==> src/rtl/dma_arb_wr_pkg.sv <==
// Shared constants for the two-channel DMA-to-AXI-Lite write arbiter.
// FSM encoding, counter width and response codes live here so all users agree.
package dma_arb_wr_pkg;

    localparam int DMA_ARB_WR_FSM_WIDTH = 2;
    localparam int AXIL_CNT_WIDTH       = 8;

    typedef enum logic [DMA_ARB_WR_FSM_WIDTH-1:0] {
        FSM_DMA_ARB_WR_IDLE     = 2'd0,
        FSM_DMA_ARB_WR_CH0      = 2'd1,
        FSM_DMA_ARB_WR_CH1      = 2'd2,
        FSM_DMA_ARB_WR_ABORTING = 2'd3
    } dma_arb_wr_state_e;

    localparam logic [1:0] RESP_OKAY    = 2'b00;
    localparam logic [1:0] RESP_ABORT   = 2'b10;
    localparam logic [1:0] RESP_TIMEOUT = 2'b11;

    // Saturating increment: the grant timer must never wrap back below TIMEOUT-1.
    function automatic logic [AXIL_CNT_WIDTH-1:0] cnt_sat_inc(input logic [AXIL_CNT_WIDTH-1:0] c);
        return (&c) ? c : c + 1'b1;
    endfunction

endpackage

==> src/rtl/dma_arb_wr.sv <==
// Round-robin arbiter granting one single-beat AXI-Lite write at a time to
// DMA channel 0 or 1, with abort, response timeout and B-drain after abort.
module dma_arb_wr
    import dma_arb_wr_pkg::*;
#(
    parameter int ADDR_WIDTH = 32,
    parameter int DATA_WIDTH = 32,
    parameter int TIMEOUT    = 255
) (
    input  logic                    i_clk,
    input  logic                    i_rst,
    input  logic                    i_abort,

    input  logic                    i_ch0_req,
    input  logic [ADDR_WIDTH-1:0]   i_ch0_addr,
    input  logic [DATA_WIDTH-1:0]   i_ch0_data,
    input  logic [DATA_WIDTH/8-1:0] i_ch0_strb,
    output logic                    o_ch0_done,
    output logic [1:0]              o_ch0_resp,

    input  logic                    i_ch1_req,
    input  logic [ADDR_WIDTH-1:0]   i_ch1_addr,
    input  logic [DATA_WIDTH-1:0]   i_ch1_data,
    input  logic [DATA_WIDTH/8-1:0] i_ch1_strb,
    output logic                    o_ch1_done,
    output logic [1:0]              o_ch1_resp,

    output logic                    o_awvalid,
    input  logic                    i_awready,
    output logic [ADDR_WIDTH-1:0]   o_awaddr,
    output logic                    o_wvalid,
    input  logic                    i_wready,
    output logic [DATA_WIDTH-1:0]   o_wdata,
    output logic [DATA_WIDTH/8-1:0] o_wstrb,
    input  logic                    i_bvalid,
    output logic                    o_bready,
    input  logic [1:0]              i_bresp,

    output logic                    o_busy
);

    localparam logic [AXIL_CNT_WIDTH-1:0] TIMEOUT_LAST = AXIL_CNT_WIDTH'(TIMEOUT - 1);

    dma_arb_wr_state_e         state_q, state_d;
    logic                      aw_pend_q, aw_pend_d;
    logic                      w_pend_q, w_pend_d;
    logic                      last_ch1_q, last_ch1_d;
    logic [AXIL_CNT_WIDTH-1:0] cnt_q, cnt_d;

    logic [ADDR_WIDTH-1:0]     addr_q;
    logic [DATA_WIDTH-1:0]     data_q;
    logic [DATA_WIDTH/8-1:0]   strb_q;

    logic                      load;
    logic                      load_ch1;
    logic                      in_xfer;
    logic                      in_chan;
    logic                      b_hs;
    logic                      done;
    logic [1:0]                resp;

    assign in_chan = (state_q == FSM_DMA_ARB_WR_CH0) || (state_q == FSM_DMA_ARB_WR_CH1);
    assign in_xfer = in_chan || (state_q == FSM_DMA_ARB_WR_ABORTING);

    assign o_awvalid = aw_pend_q;
    assign o_wvalid  = w_pend_q;
    assign o_bready  = in_xfer && !aw_pend_q && !w_pend_q;
    assign b_hs      = o_bready && i_bvalid;

    assign o_awaddr  = addr_q;
    assign o_wdata   = data_q;
    assign o_wstrb   = strb_q;
    assign o_busy    = (state_q != FSM_DMA_ARB_WR_IDLE);

    always_comb begin
        // NOTE: every signal gets a default before the case so no path can infer a latch.
        state_d    = state_q;
        aw_pend_d  = aw_pend_q && !i_awready;
        w_pend_d   = w_pend_q && !i_wready;
        last_ch1_d = last_ch1_q;
        cnt_d      = cnt_q;
        load       = 1'b0;
        load_ch1   = 1'b0;
        done       = 1'b0;
        resp       = RESP_OKAY;

        case (state_q)
            FSM_DMA_ARB_WR_IDLE: begin
                // On a tie the channel not served last wins.
                if (i_ch0_req && (!i_ch1_req || last_ch1_q)) begin
                    state_d = FSM_DMA_ARB_WR_CH0;
                    load    = 1'b1;
                end else if (i_ch1_req) begin
                    state_d  = FSM_DMA_ARB_WR_CH1;
                    load     = 1'b1;
                    load_ch1 = 1'b1;
                end
                if (load) begin
                    aw_pend_d = 1'b1;
                    w_pend_d  = 1'b1;
                    cnt_d     = '0;
                end
            end

            FSM_DMA_ARB_WR_CH0, FSM_DMA_ARB_WR_CH1: begin
                cnt_d = cnt_sat_inc(cnt_q);
                if (b_hs) begin
                    done    = 1'b1;
                    resp    = i_bresp;
                    state_d = FSM_DMA_ARB_WR_IDLE;
                end else if (i_abort || (cnt_q == TIMEOUT_LAST)) begin
                    done    = 1'b1;
                    resp    = i_abort ? RESP_ABORT : RESP_TIMEOUT;
                    state_d = FSM_DMA_ARB_WR_ABORTING;
                end
                if (done) begin
                    last_ch1_d = (state_q == FSM_DMA_ARB_WR_CH1);
                end
            end

            FSM_DMA_ARB_WR_ABORTING: begin
                // Outstanding valids finish on their own; the drained B is dropped.
                if (b_hs) begin
                    state_d = FSM_DMA_ARB_WR_IDLE;
                end
            end

            default: begin
                state_d = FSM_DMA_ARB_WR_IDLE;
            end
        endcase
    end

    assign o_ch0_done = done && (state_q == FSM_DMA_ARB_WR_CH0);
    assign o_ch1_done = done && (state_q == FSM_DMA_ARB_WR_CH1);
    assign o_ch0_resp = o_ch0_done ? resp : RESP_OKAY;
    assign o_ch1_resp = o_ch1_done ? resp : RESP_OKAY;

    // NOTE: sequential state uses non-blocking assignments so all registers update together.
    always_ff @(posedge i_clk) begin
        if (i_rst) begin
            state_q    <= FSM_DMA_ARB_WR_IDLE;
            aw_pend_q  <= 1'b0;
            w_pend_q   <= 1'b0;
            last_ch1_q <= 1'b1;
            cnt_q      <= '0;
        end else begin
            state_q    <= state_d;
            aw_pend_q  <= aw_pend_d;
            w_pend_q   <= w_pend_d;
            last_ch1_q <= last_ch1_d;
            cnt_q      <= cnt_d;
        end
    end

    // NOTE: the request payload needs no reset; it is only observed while a valid is high.
    always_ff @(posedge i_clk) begin
        if (load) begin
            addr_q <= load_ch1 ? i_ch1_addr : i_ch0_addr;
            data_q <= load_ch1 ? i_ch1_data : i_ch0_data;
            strb_q <= load_ch1 ? i_ch1_strb : i_ch0_strb;
        end
    end

endmodule
==> config.mk <==
export PLATFORM = ihp-sg13g2
export DESIGN_NAME = dma_arb_wr
export DESIGN_NICKNAME = d
export VERILOG_FILES = /design/src/rtl/dma_arb_wr_pkg.sv /design/src/rtl/dma_arb_wr.sv
export SDC_FILE = /design/constraint.sdc
export NUM_CORES = 1
export LEC_CHECK = 0
export ABC_AREA = 0
export ABC_CLOCK_PERIOD_IN_PS = 1100
export BUFFER_PORTS_ARGS = -buffer_cell sg13g2_buf_2
export CORE_ASPECT_RATIO = 1.25
export CORE_MARGIN = 20
export CORE_UTILIZATION = 43
export CTS_CLUSTER_SIZE = 7
export DETAILED_ROUTE_END_ITERATION = 10
export GPL_TIMING_DRIVEN = 0
export PLACE_DENSITY = 0.83
export SYNTH_ARGS = -nofsm -noshare
export SYNTH_HDL_FRONTEND = slang
export SYNTH_SLANG_ARGS = --single-unit
==> constraint.sdc <==
create_clock -name i_clk -period 1.1 [get_ports i_clk]
set_input_delay 0.165 -clock i_clk [delete_from_list [all_inputs] [get_ports i_clk]]
set_output_delay 0.165 -clock i_clk [all_outputs]
set_load 0.05 [all_outputs]
==> flow_metrics.env, run 1 <==
export IMPL_fin_crit_sh_pct=127
export IMPL_crit_chain="buf_8 -> nor2_2 -> nor4_2 -> buf_2 -> mux2_1 -> nor2b_2 -> buf_8"
export IMPL_taps=0
export IMPL_routed_via_density=5.04
export IMPL_metal4_length_um=332
export IMPL_drtPass1Iterations=4
export IMPL_syn_inst=330
export IMPL_initial_core_util_pct=44.5
export IMPL_min_period_ns=1.40
export IMPL_io_buffers=222
export IMPL_first_global_vias=3746
export IMPL_status="finished with violations"
export IMPL_ios=224
export IMPL_core_area_um2=17000
export IMPL_rr_worst_depth=12
export IMPL_ir_worst_vdd_v=0.0153
export IMPL_cts_tree="built"
export IMPL_final_nets=838
export IMPL_maxCapViolCount=0
export IMPL_grt_pass1_wl_um=29200
export IMPL_fp_row_count=38
export IMPL_final_area_um2=12400
export IMPL_place_area_um2=10300
export IMPL_wl_metal2_um=12300
export IMPL_drt_iter0_markers=140
export IMPL_drv_fanout=1
export IMPL_finalWorstSetupSlack_ns=-0.297
export IMPL_crit_top_cell="buf_8"
export IMPL_critPathKind="reg2out"
export IMPL_multi_input_area_um2=3350
export IMPL_r2r_start="state_q[1]"
export IMPL_routed_wl_um=20300
export IMPL_max_stage_delay_ns=0.19
export IMPL_cp_slowest_cell="dfrbpq_2"
export IMPL_cp_end_kind="output pin"
export IMPL_seq_area_um2=3980
export IMPL_hold_viol_final=0
export IMPL_synth_seq_cells=81
export IMPL_yosys_warnings=1
export IMPL_avgSynthCellArea_um2=23.0
export IMPL_timing_rr_end="o_wdata[24]"
export IMPL_cp_start_kind="flop"
export IMPL_crit_family="buffers and inverters"
export IMPL_crit_buf_inv=3
export IMPL_diodes=0
export IMPL_timing_max_slew_rel_slack_pct=92.0
export IMPL_clock_latency_ns=0.29
export IMPL_worst_pin_slew_ns=0.201
export IMPL_vias=3553
export IMPL_total_power_uw=15800
export IMPL_cts_inserted_buffers=17
export IMPL_htreeDepth=4
export IMPL_grt_max_degree=17
export IMPL_final_util_pct=72.9
export IMPL_cp_required_ns=0.94
export IMPL_crit_start="state_q[1]"
export IMPL_cts_root_buf="buf_8"
export IMPL_power_leakage_uw=0.419
export IMPL_synth_area_um2=7580
export IMPL_rsz0062_at_grt="true"
export IMPL_die_y_um=188
export IMPL_metal3_length_um=7690
export IMPL_clk_pin_slew_ns=0.03
export IMPL_cp_depth=7
export IMPL_violations="max-fanout violations, negative setup slack"
export IMPL_drive_gt1_share_pct=44.3
export IMPL_globalRouteOverflowTotal=0
export IMPL_fmax_ghz=0.716
export IMPL_ant_nets=0
export IMPL_drv_slew=0
export IMPL_clock_skew_ns=0.00416
export IMPL_die_w_um=159
export IMPL_cts_sink_count=81
export IMPL_place_congestion=0.606
export IMPL_drc=0
export IMPL_cts_path_max_buffers=2
export IMPL_area_growth_pct=63.6
export IMPL_setup_viol=77
export IMPL_grt_use_total_pct=8.95
export IMPL_dieArea_um2=29900
export IMPL_antenna_found_initial=0
export IMPL_worstPathMaxFanout=4
export IMPL_synth_main_ff_cell="dfrbpq_1"
export IMPL_power_density_nw_per_um2=1270
export IMPL_r2r_slack_ns=-0.29
export IMPL_dp_hpwl_um=16100
export IMPL_yosysUniqueCellTypes=31
export IMPL_critPathCapture="o_ch1_resp[0]"
export IMPL_nFillCells=709
export IMPL_ys_seq_area_share_pct=52.3
export IMPL_holdCritPathClass="in2reg"
export IMPL_cp_arrival_ns=1.23
export IMPL_post_drt_wl_per_cell_um=28.8
## cells in the mapped netlist, drive strengths merged (6+ instances only)
| cell type | number | area, µm² |
|---|---|---|
| o21ai | 6 | 54.4 |
| nand2 | 8 | 58.1 |
| nor2b | 6 | 54.4 |
| mux2 | 137 | 2490 |
| nor3 | 6 | 61.7 |
| dfrbpq | 81 | 3970 |
| nand2b | 8 | 72.6 |
| a21oi | 10 | 90.7 |
| nand3 | 6 | 54.4 |
| inv | 7 | 38.1 |
| nor2 | 6 | 47.2 |
| buf | 23 | 285 |
## how the worst min path moves through the flow
stage,start,end,slack (ns),cells past startpoint
finish,i_rst,cnt_q[7],0.03,2
global route,i_rst,cnt_q[7],0.03,2
CTS,i_rst,cnt_q[7],0.02,2
detailed placement,o_wdata[21],o_wdata[21],0.31,1
global placement,cnt_q[7],cnt_q[7],0.31,2
floorplan,cnt_q[7],cnt_q[7],0.29,2
## state kept, by name, summed over array words and instances (netlist names)
name and cells:
o_wdata 32, o_wvalid 1, o_awvalid 1, cnt_q 8
last_ch1_q 1, state_q 2, o_wstrb 4, o_awaddr 32
## placed cells by master, fill, tap and decap left out, drive strengths merged
| cell type | instances |
|---|---|
| a221oi | 1 |
| nand4 | 4 |
| nor4 | 2 |
| a21oi | 10 |
| a22oi | 4 |
| or2 | 4 |
| or3 | 1 |
| inv | 22 |
| o21ai | 6 |
| dfrbpq | 81 |
| nand2 | 8 |
| nand3 | 6 |
| nor2b | 6 |
| and3 | 1 |
| tiehi | 81 |
| or4 | 1 |
| nor3 | 6 |
| buf | 303 |
| and4 | 2 |
| a21o | 3 |
| nor2 | 6 |
| xnor2 | 2 |
| mux2 | 137 |
| nand2b | 8 |
## metrics by stage
stage                     worst slack, ns  hold slack, ns  setup TNS (ns)  cells
after global placement             -0.126           0.306           -4.62    632
after floorplan                   -0.0481           0.291          -0.107    410
after detailed placement           -0.340           0.310          -14.39    648
after CTS                          -0.293          0.0237          -14.52    699
final                              -0.297          0.0346          -15.65    705
after global routing               -0.370          0.0263          -21.57    705
## where the power goes
part           total, µW  switching [µW]  internal, µW
clock               3200             984          2210
sequential          6080             434          5650
combinational       6480            3520          2960
total              15800            4940         10800
## area by class of cell
cell class / instances / share of cell area (%)
multi-input cells: 218 / 27.0
repair buffers: 268 / 25.6
tie cells: 81 / 4.74
plain buffers: 18 / 3.51
clock inverters: 15 / 0.658
flip-flops and latches: 81 / 32.1
inverters: 7 / 0.351
clock buffers: 17 / 6.04
## what timing repair did
action	in CTS	in global routing
hold endpoints to repair	0	0
endpoints found under the setup margin	76	86
setup buffers	24	7
gates resized for setup	104	28
hold buffers	0	0
pin swaps	9	6
## metal layers
layer	up-vias	share of wire [%]	global-route usage, %
Metal1	1915	-	-
Metal2	1582	60	24.4
Metal3	56	38	12.6
Metal4	0	1.6	0.303
Metal5	-	0	0
## worst register-to-register path, stage delays in order, from the launching register on
cell      delay (ns)
dfrbpq_2        0.18
buf_8           0.07
nor2_2          0.07
buf_2           0.10
buf_1           0.07
nand3_1         0.10
buf_8           0.13
buf_8           0.08
buf_8           0.07
buf_16          0.07
buf_16          0.08
mux2_1          0.13
mux2_1          0.12
## cell families (layout without fill, tap and decap cells)
| logic type | after synthesis | after routing | share of synthesized area [%] |
|---|---|---|---|
| XOR/XNOR | 2 | 2 | 0.383 |
| flip-flops | 81 | 81 | 52.3 |
| other | 1 | 81 | 0.0957 |
| AO/OA/AOI/OAI | 24 | 24 | 3.18 |
| buffers and inverters | 30 | 325 | 4.26 |
| multiplexers | 137 | 137 | 32.8 |
| AND/OR/NAND/NOR | 55 | 55 | 6.99 |
Note: power is estimated with default switching activity, not from simulation.
==> inputs of run 2 (changes only) <==
==> constraint.sdc (replaced) <==
create_clock -name i_clk -period 1.1 [get_ports i_clk]
set_input_delay 0.055 -clock i_clk [delete_from_list [all_inputs] [get_ports i_clk]]
set_output_delay 0.055 -clock i_clk [all_outputs]
set_load 0.05 [all_outputs]
==> flow_metrics.env, run 2 (synthesis gave the netlist of run 1 again) <==
export IMPL_vias=3700
export IMPL_violations="max-fanout violations, negative setup slack"
export IMPL_drv_slew=0
export IMPL_diodes=0
export IMPL_drv_fanout=1
export IMPL_final_nets=854
export IMPL_first_global_vias=3908
export IMPL_worst_pin_slew_ns=0.183
export IMPL_rsz0062_at_grt="true"
export IMPL_fp_row_count=38
export IMPL_routed_via_density=5.13
export IMPL_io_buffers=222
export IMPL_antenna_found_initial=0
export IMPL_routed_wl_um=21000
export IMPL_drive_gt1_share_pct=43.6
export IMPL_globalRouteOverflowTotal=0
export IMPL_post_drt_wl_per_cell_um=29.1
export IMPL_hold_slack_ns=0.0409
export IMPL_ir_worst_vdd_v=0.0149
export IMPL_power_leakage_uw=0.411
export IMPL_cp_start_kind="flop"
export IMPL_wl_metal2_um=12100
export IMPL_metal4_length_um=439
export IMPL_taps=0
export IMPL_cts_tree="built"
export IMPL_timing_max_slew_rel_slack_pct=92.7
export IMPL_initial_core_util_pct=44.5
export IMPL_finalWorstSetupSlack_ns=-0.250
export IMPL_worstPathMaxFanout=4
export IMPL_final_cell_mix="225 x buf_2, 137 x mux2_1, 81 x tiehi"
export IMPL_grt_use_total_pct=9.33
export IMPL_grt_max_degree=17
export IMPL_drt_iter0_markers=138
export IMPL_critPathKind="reg2out"
export IMPL_dp_hpwl_um=16000
export IMPL_die_w_um=159
export IMPL_ant_nets=0
export IMPL_clock_latency_ns=0.29
export IMPL_final_area_um2=12600
export IMPL_area_growth_pct=66.5
export IMPL_place_congestion=0.628
export IMPL_drc=0
export IMPL_grt_pass1_wl_um=30500
export IMPL_top_layer="Metal4"
export IMPL_holdCritPathClass="in2reg"
export IMPL_setup_viol=75
export IMPL_hold_viol_final=0
export IMPL_ios=224
export IMPL_fin_crit_sh_pct=123
export IMPL_fmax_ghz=0.741
export IMPL_cp_arrival_ns=1.30
export IMPL_power_density_nw_per_um2=1250
export IMPL_die_y_um=188
export IMPL_core_area_um2=17000
export IMPL_clock_skew_ns=0.00340
export IMPL_status="finished with violations"
export IMPL_dieArea_um2=29900
export IMPL_place_area_um2=10300
export IMPL_min_period_ns=1.35
export IMPL_cp_required_ns=1.04
export IMPL_final_util_pct=74.1
export IMPL_cp_end_kind="output pin"
export IMPL_cts_sink_count=81
export IMPL_cts_root_buf="buf_8"
export IMPL_cts_inserted_buffers=17
export IMPL_nFillCells=689
export IMPL_metal3_length_um=8420
export IMPL_drtPass1Iterations=4
export IMPL_maxCapViolCount=0
export IMPL_cts_path_max_buffers=2
export IMPL_mostFrequentLayoutCell="buf_2"
export IMPL_htreeDepth=4
export IMPL_clk_pin_slew_ns=0.03
[run 2: critical path, cell delays in order, from the launching register on]
cell and delay, ns:
dfrbpq_1 0.19, buf_8 0.07, nor2_2 0.03, buf_2 0.08
nor4_2 0.12, buf_2 0.14, mux2_1 0.18, nor2b_2 0.10
buf_8 0.09
[run 2: timing repair]
action / in CTS / in global routing
endpoints found under the setup margin: 79 / 85
gates resized for setup: 109 / 32
pin swaps: 8 / 12
setup buffers: 26 / 24
hold buffers: 3 / 0
hold endpoints to repair: 3 / 0
cloned: 0 / 0
[run 2: final timing paths]
| kind | slack, ns | to | start | cells after the start |
|---|---|---|---|---|
| worst min-delay path | 0.04 | o_wdata[10] | i_ch0_data[10] | 3 |
| worst min register to register | 0.32 | o_wdata[1] | o_wdata[1] | 1 |
| worst max register to register | -0.24 | o_awaddr[12] | state_q[1] | 12 |
| worst max-delay path | -0.25 | o_ch1_resp[0] | state_q[1] | 8 |
[run 2: per-layer routing]
layer	global-route usage (%)	up-vias
Metal5	0	-
Metal4	0.288	0
Metal3	13.2	59
Metal2	25.4	1698
Metal1	-	1943
[run 2: where the power goes]
part	internal, µW	total (µW)	switching [µW]
combinational	2920	6460	3540
clock	2210	3200	983
sequential	5640	6080	437
total	10800	15700	4960
[run 2: cell type report]
type	instances	area, µm²	area share (%)
buffer	17	341	2.70
inverter	7	38.1	0.302
timing repair buffer	285	3480	27.6
clock inverter	15	81.6	0.647
tie	81	588	4.66
clock buffer	17	749	5.93
sequential	81	3980	31.5
multi-input combinational	218	3370	26.7
[run 2: stage by stage]
step	std cells	setup TNS, ns	worst slack, ns	total power (µW)
after floorplan	410	-0.322	-0.161	9840
after global placement	632	-2.97	-0.0893	11400
after detailed placement	648	-18.07	-0.600	11600
after CTS	705	-8.73	-0.239	15600
after global routing	721	-17.11	-0.358	16300
final	721	-12.50	-0.250	15700
==> inputs of run 3 (changes only) <==
--- a/config.mk
+++ b/config.mk
@@ -13,7 +13,6 @@
 export CORE_UTILIZATION = 43
 export CTS_CLUSTER_SIZE = 7
 export DETAILED_ROUTE_END_ITERATION = 10
-export GPL_TIMING_DRIVEN = 0
 export PLACE_DENSITY = 0.83
 export SYNTH_ARGS = -nofsm -noshare
 export SYNTH_HDL_FRONTEND = slang
==> flow_metrics.env, run 3 (synthesis gave the netlist of run 1 again) <==
export IMPL_cp_arrival_ns=1.18
export IMPL_antenna_found_initial=0
export IMPL_cts_inserted_buffers=17
export IMPL_hold_viol_final=0
export IMPL_status="finished with violations"
export IMPL_post_drt_wl_per_cell_um=28.2
export IMPL_routed_wl_um=19800
export IMPL_ant_nets=0
export IMPL_core_area_um2=17000
export IMPL_multi_input_area_um2=3340
export IMPL_grt_max_degree=17
export IMPL_nFillCells=756
export IMPL_fmax_ghz=0.808
export IMPL_rsz0062_at_grt="true"
export IMPL_dieArea_um2=29900
export IMPL_setup_viol=7
export IMPL_final_util_pct=68.4
export IMPL_fp_row_count=38
export IMPL_htreeDepth=4
export IMPL_diodes=0
export IMPL_clock_skew_ns=0.00346
export IMPL_ios=224
export IMPL_cp_end_kind="output pin"
export IMPL_drt_iter0_markers=188
export IMPL_initial_core_util_pct=44.5
export IMPL_finalWorstSetupSlack_ns=-0.138
export IMPL_fin_cells=702
export IMPL_min_period_ns=1.24
export IMPL_worstPathMaxFanout=4
export IMPL_drv_slew=0
export IMPL_clk_pin_slew_ns=0.03
export IMPL_pre_cts_ws_ns=0.0242
export IMPL_dp_cells=649
export IMPL_metal3_length_um=8250
export IMPL_taps=0
export IMPL_final_nets=835
export IMPL_cts_path_max_buffers=2
export IMPL_wl_metal2_um=11400
export IMPL_worst_pin_slew_ns=0.203
export IMPL_routed_via_density=4.94
export IMPL_metal4_length_um=172
export IMPL_drv_fanout=1
export IMPL_maxCapViolCount=0
export IMPL_power_density_nw_per_um2=1290
export IMPL_hold_slack_ns=0.0401
export IMPL_max_stage_delay_ns=0.18
export IMPL_die_w_um=159
export IMPL_io_buffers=223
export IMPL_timing_max_slew_rel_slack_pct=91.9
export IMPL_dp_hpwl_um=16100
export IMPL_vias=3471
export IMPL_cp_start_kind="flop"
export IMPL_crit_chain="nand4_1 -> buf_2 -> buf_1 -> nor3_2 -> nor3_2 -> nor3_2 -> buf_8"
export IMPL_grt_use_total_pct=8.74
export IMPL_holdCritPathClass="in2reg"
export IMPL_die_y_um=188
export IMPL_clock_latency_ns=0.29
export IMPL_power_leakage_uw=0.447
export IMPL_mostFrequentLayoutCell="buf_2"
export IMPL_globalRouteOverflowTotal=0
export IMPL_drtPass1Iterations=4
export IMPL_first_global_vias=3741
export IMPL_seq_area_um2=3980
export IMPL_cts_root_buf="buf_8"
export IMPL_cp_required_ns=1.04
export IMPL_crit_family="simple AND/OR/NAND/NOR gates"
export IMPL_grt_pass1_wl_um=28700
export IMPL_critPathKind="reg2out"
export IMPL_ir_worst_vdd_v=0.0149
export IMPL_cp_slowest_cell="dfrbpq_2"
export IMPL_violations="max-fanout violations, negative setup slack"
export IMPL_area_growth_pct=53.6
export IMPL_final_cell_mix="230 x buf_2, 137 x mux2_1, 81 x tiehi"
export IMPL_fin_crit_sh_pct=113
export IMPL_crit_buf_inv=3
export IMPL_cts_sink_count=81
export IMPL_crit_top_cell="nor3_2"
export IMPL_drc=0
export IMPL_cts_tree="built"
export IMPL_place_congestion=0.637
export IMPL_drive_gt1_share_pct=41.3
==> run 3: cell types whose count changed in the layout (fill, tap and decap cells not counted), sizes merged <==
cell	change
buf	-19
==> run 3: per-layer routing <==
layer | vias to the layer above | share of wire [%] | global-route usage, %
Metal4 | 0 | 0.87 | 0
Metal2 | 1546 | 57 | 23.1
Metal3 | 29 | 42 | 13.1
Metal5 | - | 0 | 0
Metal1 | 1896 | - | -
==> run 3: path summary, 6_finish.rpt <==
| path | startpoint | endpoint | slack (ns) | cells past startpoint |
|---|---|---|---|---|
| setup / recovery | cnt_q[6] | o_ch0_resp[1] | -0.14 | 7 |
| hold / removal | i_ch0_addr[0] | o_awaddr[0] | 0.04 | 3 |
| setup reg to reg | state_q[1] | o_wdata[20] | -0.02 | 8 |
| hold reg to reg | o_awaddr[0] | o_awaddr[0] | 0.32 | 1 |
==> run 3: through the flow <==
stage               power [µW]  setup TNS, ns  cell area (µm²)
floorplan                 9840         -0.322             8170
global placement         11400              0            10300
detailed placement       11600              0            10300
CTS                      14900          -1.34            11400
global route             15500          -1.72            11700
finish                   15000         -0.787            11700
==> run 3: timing repair <==
action / CTS / global route
resized for setup: 29 / 19
hold buffers: 3 / 0
setup buffers: 8 / 11
hold endpoints to repair: 2 / 0
endpoints found under the setup margin: 6 / 68
pin swaps: 9 / 11
==> run 3: final cells by class <==
type / count / share of cell area, %
clock buffer: 17 / 6.43
clock inverter: 15 / 0.701
multi-input combinational: 218 / 28.7
timing repair buffer: 283 / 24.7
tie: 81 / 5.05
sequential: 81 / 34.1
inverter: 7 / 0.327
==> run 3: worst min-delay path, cell delays in order <==
cell    delay (ns)
buf_2         0.05
mux2_1        0.08
mux2_1        0.08
==> run 3: report_power, final <==
group	internal [µW]	switching, µW
clock	2210	995
combinational	2370	3360
sequential	5640	438
